**config.mk**
```make
export PLATFORM = ihp-sg13g2
export DESIGN_NAME = cdb_arbiter
export DESIGN_NICKNAME = d
export VERILOG_FILES = /design/src/rtl/cdb_arbiter.sv
export SDC_FILE = /design/constraint.sdc
export NUM_CORES = 1
export LEC_CHECK = 0
export ABC_AREA = 1
export BUFFER_PORTS_ARGS = -buffer_cell sg13g2_buf_2
export CELL_PAD_IN_SITES_DETAIL_PLACEMENT = 0
export CELL_PAD_IN_SITES_GLOBAL_PLACEMENT = 1
export CORE_MARGIN = 22
export CORE_UTILIZATION = 40
export DETAILED_ROUTE_END_ITERATION = 10
export MAX_ROUTING_LAYER = Metal4
export PLACE_DENSITY = 0.77
export SLEW_MARGIN = 20
export SYNTH_ARGS = -nofsm -noshare
export SYNTH_HDL_FRONTEND = slang
export SYNTH_SLANG_ARGS = --single-unit
```
**constraint.sdc**
```tcl
create_clock -name clk -period 4.2 [get_ports clk]
set_input_delay 0.42 -clock clk [delete_from_list [all_inputs] [get_ports clk]]
set_output_delay 0.42 -clock clk [all_outputs]
set_load 0.05 [all_outputs]
```
**src/rtl/cdb_arbiter.sv**
```systemverilog
// Common data bus arbiter.
// Each functional unit owns a one-entry result slot. Occupied slots compete
// round-robin for a single registered broadcast on the CDB. A slot can be
// drained and refilled in the same cycle, so one FU can stream at full rate.
module cdb_arbiter #(
  parameter int   N_FU     = 4,
  parameter int   BITWIDTH = 32,
  parameter int   TAG_W    = 6,
  localparam int  SRC_W    = (N_FU > 1) ? $clog2(N_FU) : 1
) (
  input  logic                     clk,
  input  logic                     rst,
  input  logic                     en,
  input  logic                     flush,
  input  logic [N_FU-1:0]          fu_valid,
  input  logic [N_FU*TAG_W-1:0]    fu_tag,
  input  logic [N_FU*BITWIDTH-1:0] fu_data,
  output logic [N_FU-1:0]          fu_ready,
  output logic                     cdb_valid,
  output logic [TAG_W-1:0]         cdb_tag,
  output logic [BITWIDTH-1:0]      cdb_data,
  output logic [SRC_W-1:0]         cdb_src
);

  logic [N_FU-1:0]     occ;
  logic [TAG_W-1:0]    slot_tag  [N_FU];
  logic [BITWIDTH-1:0] slot_data [N_FU];
  logic [SRC_W-1:0]    rr_ptr;

  logic                any_occ;
  logic [SRC_W-1:0]    win;
  logic [N_FU-1:0]     grant;
  logic [N_FU-1:0]     xfer;
  logic [SRC_W-1:0]    rr_next;

  // First occupied slot at or after ptr, wrapping past N_FU-1 back to 0.
  function automatic logic [SRC_W-1:0] rr_pick(input logic [N_FU-1:0]  req,
                                               input logic [SRC_W-1:0] ptr);
    logic [SRC_W:0]   sum;
    logic [SRC_W-1:0] idx;
    logic [SRC_W-1:0] sel;
    logic             found;
    sel   = '0;
    found = 1'b0;
    for (int off = 0; off < N_FU; off++) begin
      sum = {1'b0, ptr} + (SRC_W+1)'(off);
      if (sum >= (SRC_W+1)'(N_FU)) sum = sum - (SRC_W+1)'(N_FU);
      idx = sum[SRC_W-1:0];
      if (!found && req[idx]) begin
        found = 1'b1;
        sel   = idx;
      end
    end
    return sel;
  endfunction

  // Grant depends only on occ and rr_ptr, keeping fu_valid off the ready path.
  always_comb begin
    // NOTE: every always_comb output gets a default first so no path can infer a latch.
    any_occ  = |occ;
    win      = rr_pick(occ, rr_ptr);
    grant    = '0;
    if (any_occ) grant = N_FU'(1) << win;
    rr_next  = (win == SRC_W'(N_FU - 1)) ? '0 : win + SRC_W'(1);
    fu_ready = {N_FU{rst & en & ~flush}} & (~occ | grant);
    xfer     = fu_valid & fu_ready;
  end

  // Slot capture/drain, round-robin pointer and the registered broadcast.
  always_ff @(posedge clk) begin
    // NOTE: sequential state uses non-blocking assignments so all registers update from pre-edge values.
    if (!rst) begin
      occ       <= '0;
      rr_ptr    <= '0;
      cdb_valid <= 1'b0;
      cdb_tag   <= '0;
      cdb_data  <= '0;
      cdb_src   <= '0;
      // NOTE: slot storage is reset too, so a broadcast can never expose stale pre-reset data.
      for (int i = 0; i < N_FU; i++) begin
        slot_tag[i]  <= '0;
        slot_data[i] <= '0;
      end
    end else if (flush) begin
      occ       <= '0;
      cdb_valid <= 1'b0;
    end else if (en) begin
      cdb_valid <= any_occ;
      if (any_occ) begin
        cdb_tag  <= slot_tag[win];
        cdb_data <= slot_data[win];
        cdb_src  <= win;
        rr_ptr   <= rr_next;
      end
      for (int i = 0; i < N_FU; i++) begin
        if (xfer[i]) begin
          occ[i]       <= 1'b1;
          slot_tag[i]  <= fu_tag[i*TAG_W +: TAG_W];
          slot_data[i] <= fu_data[i*BITWIDTH +: BITWIDTH];
        end else if (grant[i]) begin
          occ[i] <= 1'b0;
        end
      end
    end
  end

endmodule
```
==> results.md, run 1 <==
- RSZ-0062 raised after global routing: no
- Post-synthesis register bit count: 199
- Drt via density: 5.523
- Tap cells: 0
- Metal4 wire len: 944 um
- Starting density of the core: 0.4077
- Via count: 9162
- Fin util: 0.5033
- First-pass GRT wire length: 71530 um
- I/O Buffers: 204
- Die Ht: 259.4 um
- Violated checks: fanout limit
- Cell taking the most area after synthesis: dfrbpq_1
- Num CTS Buffers: 49
- Die area: 0.06729 mm2
- Post-route ant nets: 0
- Max_slew headroom: 0.8336
- CTS sink count: 199
- Count leader, synth: nand3_1
- Layout net count: 1814
- CP Launch Point: rr_ptr[0]
- Fin crit period: 2.532 ns
- Clock root buffer: buf_8
- Area growth syn-to-layout: 23.46%
- Hold Fails Final Rpt: 0
- Design area: 0.02291 mm2
- Tot Pwr: 4646 uW
- Tcrit/Tclk final: 0.6029
- CTS H-tree lvls: 5
- Worst-Skew Late Latency: 0.38 ns
- Average cell area after synthesis: 15.77 um2
- Filler cells: 2763
- Register area share after synthesis: 0.5253
- DRC: 0
- DR WL/cell: 28.48 um
- Worst Setup End Kind: primary output
- Initial antenna violation count: 0
- Post-CTS setup buffers: 0
- Static leakage: 1.504 uW
- Top post-synthesis cells by count: 311 x nand3_1, 286 x nand2_1, 199 x dfrbpq_1
- Placed instance area: 0.02137 mm2
- Finished Layout Cells: 1659
- Top-Level Pins: 205
- Area of the multi-input gates: 0.007236 mm2
- 1st-iter DRT viols: 369
- Mapped cell area: 0.01856 mm2
- Antenna diodes: 0
- PwrDens: 202.8 mW/mm2
- Maximum vdd drop: 6474 uV
- Die X: 259.4 um
- Gr ovfl total: 0
- Clock Skew: 0.009258 ns
- Vias in the first global route: 9880
- Total routed wirelength: 47240 um
- Outcome: complete, but fails checks
- WP data required: 3.78 ns
- Total GRT Usage: 0.1289
- Crit path max fanout: 8
- FF/Latch Area: 0.009749 mm2
- CTS resizes: 0
- Hold_sp: fu_data[81]
- Rows: 56
- Max-fanout violation count: 1
- Ratio of cells with drive above 1 in the final layout: 0.1724
- Fmax: 0.3949 GHz
- Gpl congestion: 0.6780
- Post-cts hold buffer count: 0
- Tightest Hold Check Type: in2reg
- Reg-to-Reg Start: rr_ptr[0]
- Final setup viols: 0
- Number of detailed-route iterations in the first pass: 4
- Slew @ Worst Pin: 0.4172 ns
- MaxCap Viol Count: 0
- Clock Path Buffers: 3
- Cells after Synth: 1177
- Inst Count DP: 1603
- Largest net degree at the start of global routing: 17
- Clock Pin Slew Worst Setup and Hold Paths: 0.03 ns
- Type of origin of the critical path: flip-flop
- Top_reg_cell synth: dfrbpq_1
- Critical path arrival: 2.11 ns
- Final HPWL from detailed placement: 38450 um
- Post-synth top area share: 0.5253
- Slew Viols, Final: 0
- Core ar.: 0.04552 mm2
- Critical path class: reg2out
- WL Metal3: 22250 um
- Synth area leaders: dfrbpq_1 53%, nand3_1 15%, nand2_1 11%, buf_8 2.8%, a21oi_1 2.3%
- Metal2 WL: 24050 um
- Post-Route Setup TNS: 0 ns
- Synth cell types: 26
- TritonCTS clock tree: done
- Ys Warns: 1
registers in the layout, summed over array words and instances (netlist names):
register / cells
cdb_src: 2
rr_ptr: 2
slot_tag: 24
occ: 4
cdb_data: 32
cdb_tag: 6
slot_data: 128
cdb_valid: 1
logic make-up (layout without fill, tap and decap cells):
group	after synthesis	after routing	synth area share
compound gates	94	94	0.04654
flops	199	199	0.5253
simple gates	752	752	0.3418
buf+inv	129	413	0.08438
xor+xnor	2	2	0.001564
other cells	1	199	0.0003911
per-layer routing:
| metal | share of wire | track usage |
|---|---|---|
| Metal5 | 0 | - |
| Metal4 | 0.020 | 0.0005114 |
| Metal3 | 0.47 | 0.1562 |
| Metal2 | 0.51 | 0.2224 |
worst max-delay path, stage by stage (launching register included):
cell and delay [ns]:
dfrbpq_1 0.23, buf_1 0.22, inv_4 0.07, nand2_1 0.05, nand2_2 0.06, inv_1 0.05, nand2_2 0.07, nor2_2 0.06
nor2_2 0.04, nor2_2 0.07, inv_2 0.04, nand2_2 0.06, nand2_2 0.09, nand2_2 0.05, and2_1 0.21, buf_1 0.17
buf_2 0.19
stage by stage:
stage | worst slack, ns | hold slack, ns
2_1_floorplan | 2.453 | 0.2686
3_3_place_gp | 1.967 | 0.2788
3_5_place_dp | 1.907 | 0.2830
4_1_cts | 1.652 | 0.1833
5_1_grt | 1.467 | 0.1578
6_report | 1.668 | 0.2120
cells in the final DEF, fill, tap and decap left out, types with 38 or more instances in the layout:
cell type / count
buf_2: 204
buf_1: 135
nand3_1: 311
tiehi: 199
nor2_1: 46
nand4_1: 38
nor2b_1: 38
a21oi_1: 47
nand2_1: 286
dfrbpq_1: 199
o21ai_1: 45
layout make-up:
class | instances | share of cell area
Timing Repair Buffer | 339 | 0.1235
Clock inverter | 7 | 0.001663
Sequential cell | 199 | 0.4255
Inverter | 18 | 0.004752
Clock buffer | 49 | 0.06565
Multi-Input combinational cell | 848 | 0.3158
Tie cell | 199 | 0.06304
path summary, 6_finish.rpt:
| path | to | slack, ns | cells after the start |
|---|---|---|---|
| setup / recovery | fu_ready[3] | 1.67 | 16 |
| hold reg to reg | slot_data[1][2] | 0.29 | 2 |
| setup reg to reg | slot_data[0][18] | 1.89 | 17 |
| hold / removal | slot_data[2][17] | 0.21 | 3 |
power by group:
part / internal, uW / switching, uW
logic: 86.5 / 169
registers: 2640 / 20.6
clock network: 1140 / 592
Note: power is estimated with default switching activity, not from simulation.
==> inputs of run 2 (changes only) <==
--- a/config.mk
+++ b/config.mk
@@ -13,7 +13,7 @@
 export CORE_UTILIZATION = 40
 export DETAILED_ROUTE_END_ITERATION = 10
 export MAX_ROUTING_LAYER = Metal4
-export PLACE_DENSITY = 0.77
+export PLACE_DENSITY = 0.8
 export SLEW_MARGIN = 20
 export SYNTH_ARGS = -nofsm -noshare
 export SYNTH_HDL_FRONTEND = slang
==> constraint.sdc (replaced) <==
create_clock -name clk -period 2.3 [get_ports clk]
set_input_delay 0.23 -clock clk [delete_from_list [all_inputs] [get_ports clk]]
set_output_delay 0.23 -clock clk [all_outputs]
set_load 0.05 [all_outputs]
==> run 2 against run 1 <==
Against the previous run:
- the run still ends with fanout limit unresolved
- critical path depth shrank 2
- global-route usage is essentially flat
- sequential power rose by 83%
- combinational power up 120%
- non-clock buffer count rose by 92
- worst setup slack got worse by 1.5 ns
- total power up 85%
- die area unchanged
- core utilization up 3.0 points
- sequential share of layout area shrank 2.4 points
- clock skew increased by 0.0064 ns
- critical endpoint unchanged
- largest power group unchanged
- highest routed layer unchanged
==> results.md, run 2 (synthesis gave the netlist of run 1 again) <==
- Outcome: complete, but fails checks
- Violated checks: fanout limit
- Tcrit/Tclk final: 0.9317
- Max_slew headroom: 0.8972
- WL Metal3: 22220 um
- MaxCap Viol Count: 0
- Design area: 0.02429 mm2
- Tightest Hold Check Type: in2reg
- Via count: 9424
- Biggest regs: slot_data: 128 flops, cdb_data: 32 flops, slot_tag: 24 flops
- Core ar.: 0.04552 mm2
- First-pass GRT wire length: 71470 um
- Crit path max fanout: 7
- 1st-iter DRT viols: 422
- Starting density of the core: 0.4077
- Tap cells: 0
- PwrDens: 353.0 mW/mm2
- Post-route ant nets: 0
- Critical path arrival: 1.91 ns
- Fmax: 0.4667 GHz
- Die X: 259.4 um
- Finished Layout Cells: 1751
- Fin util: 0.5335
- Final setup viols: 0
- Vias in the first global route: 9986
- Maximum vdd drop: 12590 uV
- Inst Count DP: 1624
- Rows: 56
- Slew Viols, Final: 0
- Layout net count: 1906
- Clock root buffer: buf_8
- Most common cell after layout, fill and taps aside: nand3_1
- Slew @ Worst Pin: 0.2578 ns
- Filler cells: 2670
- Initial antenna violation count: 0
- Critical path class: reg2out
- FF/Latch Area: 0.009749 mm2
- Post-Route Setup TNS: 0 ns
- Area of the multi-input gates: 0.007241 mm2
- Die Ht: 259.4 um
- Top-Level Pins: 205
- Antenna diodes: 0
- Num CTS Buffers: 49
- CTS H-tree lvls: 5
- Placed instance area: 0.02158 mm2
- Number of detailed-route iterations in the first pass: 5
- Clock Pin Slew Worst Setup and Hold Paths: 0.04 ns
- Hold Fails Final Rpt: 0
- Gpl congestion: 0.6886
- TritonCTS clock tree: done
- DP Worst Slack: 0.3586 ns
- R2R Setup Slk: 0.37 ns
- Die area: 0.06729 mm2
- Final HPWL from detailed placement: 38540 um
- Gr ovfl total: 0
- Commonest cells after routing, fill and taps aside: 311 x nand3_1, 286 x nand2_1, 217 x buf_2, 199 x dfrbpq_1, 199 x tiehi
- Static leakage: 1.448 uW
- Metal2 WL: 25680 um
- DR WL/cell: 27.81 um
- CTS sink count: 199
- Worst-Skew Late Latency: 0.38 ns
- Clock Skew: 0.01568 ns
- Largest register FFs: 128
- Total routed wirelength: 48700 um
- Fin worst setup slack: 0.1571 ns
- Clock Path Buffers: 3
- Type of origin of the critical path: flip-flop
- Fin crit period: 2.143 ns
- Worst Setup End Kind: primary output
- Drt via density: 5.382
- I/O Buffers: 204
- Metal4 wire len: 797 um
- Area growth syn-to-layout: 30.87%
- Largest net degree at the start of global routing: 17
- WP data required: 2.07 ns
- Biggest register: slot_data
- DRC: 0
- Ratio of cells with drive above 1 in the final layout: 0.1759
- Max-fanout violation count: 1
- Total GRT Usage: 0.1290
==> run 2: changes by cell type in the layout (fill, tap and decap cells not counted), sizes merged <==
cell,change
dlygate4sd3,+69
buf,+23
==> run 2: what timing repair did <==
item                       4_1_cts  5_1_grt
setup buffers                    0        2
setup endpoints to repair        2        4
hold endpoints to repair         2       67
hold buffers                     2       67
pin swaps                        0        0
resized for setup                2        6
==> run 2: area by class of cell <==
type	instances	area share
clock buffers	49	0.06194
inverters	18	0.004483
multi-input cells	848	0.2982
flip-flops and latches	199	0.4014
repair buffers	431	0.1730
clock inverters	7	0.001569
tie cells	199	0.05947
==> run 2: metal layers <==
| layer | up-vias | part of all wire | GRT usage |
|---|---|---|---|
| Metal2 | 4233 | 0.53 | 0.2224 |
| Metal3 | 122 | 0.46 | 0.1567 |
| Metal1 | 5069 | - | - |
| Metal4 | 0 | 0.016 | 0 |
| Metal5 | - | 0 | - |
==> run 2: path summary, 6_finish.rpt <==
| kind | from | to | cells past startpoint |
|---|---|---|---|
| min | fu_data[114] | slot_data[3][18] | 3 |
| max reg2reg | rr_ptr[0] | cdb_data[10] | 16 |
| min reg2reg | slot_data[1][1] | slot_data[1][1] | 2 |
| max | rr_ptr[0] | fu_ready[3] | 14 |
==> run 2: critical path, stage by stage, from the launching register on <==
cell      delay (ns)
dfrbpq_1        0.24
buf_2           0.15
nand2_2         0.07
nand2_1         0.08
nand2_2         0.08
nand2_2         0.07
nor2_2          0.05
nor2_2          0.08
inv_2           0.04
nand2_2         0.06
nand2_2         0.10
nand2_2         0.05
and2_2          0.18
buf_2           0.14
buf_4           0.14
==> run 2: per-stage QoR <==
step	hold WS [ns]	total power (uW)
finish	0.02624	8572
global route	-0.004008	8811
CTS	0.0002238	8519
detailed placement	0.2831	5374
global placement	0.2798	5369
floorplan	0.2686	5177
==> run 2: power by group <==
part | switching (uW) | total (uW) | internal (uW)
Sequential | 38.8 | 4860 | 4820
Combinational | 322 | 552 | 230
Clock | 1080 | 3160 | 2080
Total | 1440 | 8570 | 7130
==> inputs of run 3 (changes only) <==
--- a/config.mk
+++ b/config.mk
@@ -13,7 +13,7 @@
 export CORE_UTILIZATION = 40
 export DETAILED_ROUTE_END_ITERATION = 10
 export MAX_ROUTING_LAYER = Metal4
-export PLACE_DENSITY = 0.8
+export PLACE_DENSITY = 0.77
 export SLEW_MARGIN = 20
 export SYNTH_ARGS = -nofsm -noshare
 export SYNTH_HDL_FRONTEND = slang
==> run 3 against run 2 <==
Against the previous run:
- the run still ends with fanout limit unresolved
- clock skew shrank 0.0091 ns
- sequential share of layout area increased by 0.75 points
- flip-flop and latch count unchanged
- final cell count decreased by 2.0%
- largest cell class unchanged
- count of clock-buffer cells in the layout unchanged
- register-to-register slack about the same
==> results.md, run 3 (synthesis gave the netlist of run 1 again) <==
- FF/Latch Area: 0.009749 mm2
- Biggest register: slot_data
- Biggest regs: slot_data: 128 flops, cdb_data: 32 flops, slot_tag: 24 flops
- Final setup viols: 0
- DP Worst Slack: 0.2997 ns
- Die X: 259.4 um
- Most common cell after layout, fill and taps aside: nand3_1
- DR WL/cell: 27.97 um
- Clock Skew: 0.006608 ns
- Largest net degree at the start of global routing: 17
- Rows: 56
- Antenna diodes: 0
- Maximum vdd drop: 7252 uV
- First-pass GRT wire length: 72300 um
- Type of origin of the critical path: flip-flop
- Clock root buffer: buf_8
- WP data required: 2.07 ns
- Outcome: complete, but fails checks
- Via count: 9284
- Top-Level Pins: 205
- Final HPWL from detailed placement: 38530 um
- Ratio of cells with drive above 1 in the final layout: 0.1789
- Fin worst setup slack: 0.1768 ns
- Critical path class: reg2out
- Commonest cells after routing, fill and taps aside: 311 x nand3_1, 286 x nand2_1, 214 x buf_2, 199 x dfrbpq_1, 199 x tiehi
- Largest register FFs: 128
- Fmax: 0.4710 GHz
- Slowest stage delay, CP: 0.26 ns
- Slew @ Worst Pin: 0.2600 ns
- Total routed wirelength: 47990 um
- Worst-Skew Late Latency: 0.38 ns
- Post-Route Setup TNS: 0 ns
- Total GRT Usage: 0.1294
- Die area: 0.06729 mm2
- Max-fanout violation count: 1
- Initial antenna violation count: 0
- Num CTS Buffers: 49
- Post-CTS setup buffers: 0
- Tcrit/Tclk final: 0.9231
- Worst Setup End Kind: primary output
- Most used cell, CP: nand2_2
- Vias in the first global route: 10121
- Starting density of the core: 0.4077
- TritonCTS clock tree: done
- Buf/Inv on CP: 4
- Die Ht: 259.4 um
- Post-route ant nets: 0
- Slew Viols, Final: 0
- Max_slew headroom: 0.8963
- Critical-path top delay cell: dfrbpq_1
- Number of detailed-route iterations in the first pass: 4
- MaxCap Viol Count: 0
- Layout net count: 1871
- Core ar.: 0.04552 mm2
- CP cell instances: buf_4, nand2_1, nand2_2, nand2_1, a21oi_1, inv_1, nand2_2, nand2_2, nand2_2, and2_2, buf_8, buf_2
- Clock Pin Slew Worst Setup and Hold Paths: 0.03 ns
- Area growth syn-to-layout: 28.45%
- Tap cells: 0
- 1st-iter DRT viols: 439
- Static leakage: 1.463 uW
- I/O Buffers: 204
- Gr ovfl total: 0
- Critical path arrival: 1.89 ns
- Clock Path Buffers: 3
- Hold Fails Final Rpt: 0
- Crit path max fanout: 8
- Gpl congestion: 0.6865
- Filler cells: 2714
- Violated checks: fanout limit
- DRC: 0
- Area of the multi-input gates: 0.007239 mm2
- CTS sink count: 199
- CTS H-tree lvls: 5
- Cell family with most CP delay: simple AND/OR/NAND/NOR gates
- Fin crit period: 2.123 ns
- PwrDens: 358.6 mW/mm2
- Drt via density: 5.410
- Tightest Hold Check Type: in2reg
- RSZ-0062 raised after global routing: no
[run 3: cell types whose count changed in the layout (fill, tap and decap cells not counted)]
cell,before,now
and2_1,1,2
buf_4,5,8
dlygate4sd3_1,69,46
and2_2,3,2
buf_2,217,214
buf_1,139,127
[run 3: power by group]
group	total [uW]	switching, uW	internal (uW)
Sequential	4860	38.6	4820
Clock	3160	1090	2080
Combinational	525	317	208
[run 3: final timing paths]
check                                       from               end  slack, ns  depth (start not counted)
worst max-delay path                   rr_ptr[0]       fu_ready[3]       0.18                         12
worst min-delay path                 fu_data[38]   slot_data[1][6]       0.03                          3
worst max register to register         rr_ptr[0]      cdb_data[11]       0.38                         16
worst min register to register  slot_data[3][13]  slot_data[3][13]       0.29                          2
[run 3: final cells by class]
cell class              instances  area share
clock buffers                  49     0.06310
clock inverters                 7    0.001598
inverters                      18    0.004567
multi-input cells             848      0.3037
flip-flops and latches        199      0.4090
tie cells                     199     0.06059
repair buffers                396      0.1575
[run 3: per-layer routing]
| layer | up-vias | part of all wire | global-route usage | routed length, um |
|---|---|---|---|---|
| Metal2 | 4149 | 0.53 | 0.2267 | 25400 |
| Metal5 | - | 0 | - | 0 |
| Metal1 | 4995 | - | - | - |
| Metal3 | 140 | 0.45 | 0.1532 | 21620 |
| Metal4 | 0 | 0.020 | 0.001662 | 973 |
[run 3: through the flow]
| step | area, um2 | power [uW] | instances | util | hold WS, ns |
|---|---|---|---|---|---|
| 5_1_grt | 23840 | 8793 | 1716 | 0.5237 | 0.00005307 |
| 2_1_floorplan | 19990 | 5177 | 1375 | - | 0.2686 |
| 3_5_place_dp | 21510 | 5373 | 1614 | 0.4726 | 0.2828 |
| 3_3_place_gp | 21510 | 5369 | 1614 | 0.4726 | 0.2794 |
| 4_1_cts | 23430 | 8557 | 1693 | 0.5147 | 0.00006692 |
| 6_report | 23840 | 8547 | 1716 | 0.5237 | 0.02655 |
[run 3: tightest hold or removal path: stages]
cell     delay, ns
buf_2         0.06
nand3_1       0.04
nand2_1       0.04
[run 3: repair_timing]
action | 4_1_cts | 5_1_grt
endpoints found under the hold margin | 23 | 23
pin swaps | 0 | 0
endpoints found under the setup margin | 1 | 3
hold buffers | 23 | 23
resized for setup | 1 | 7
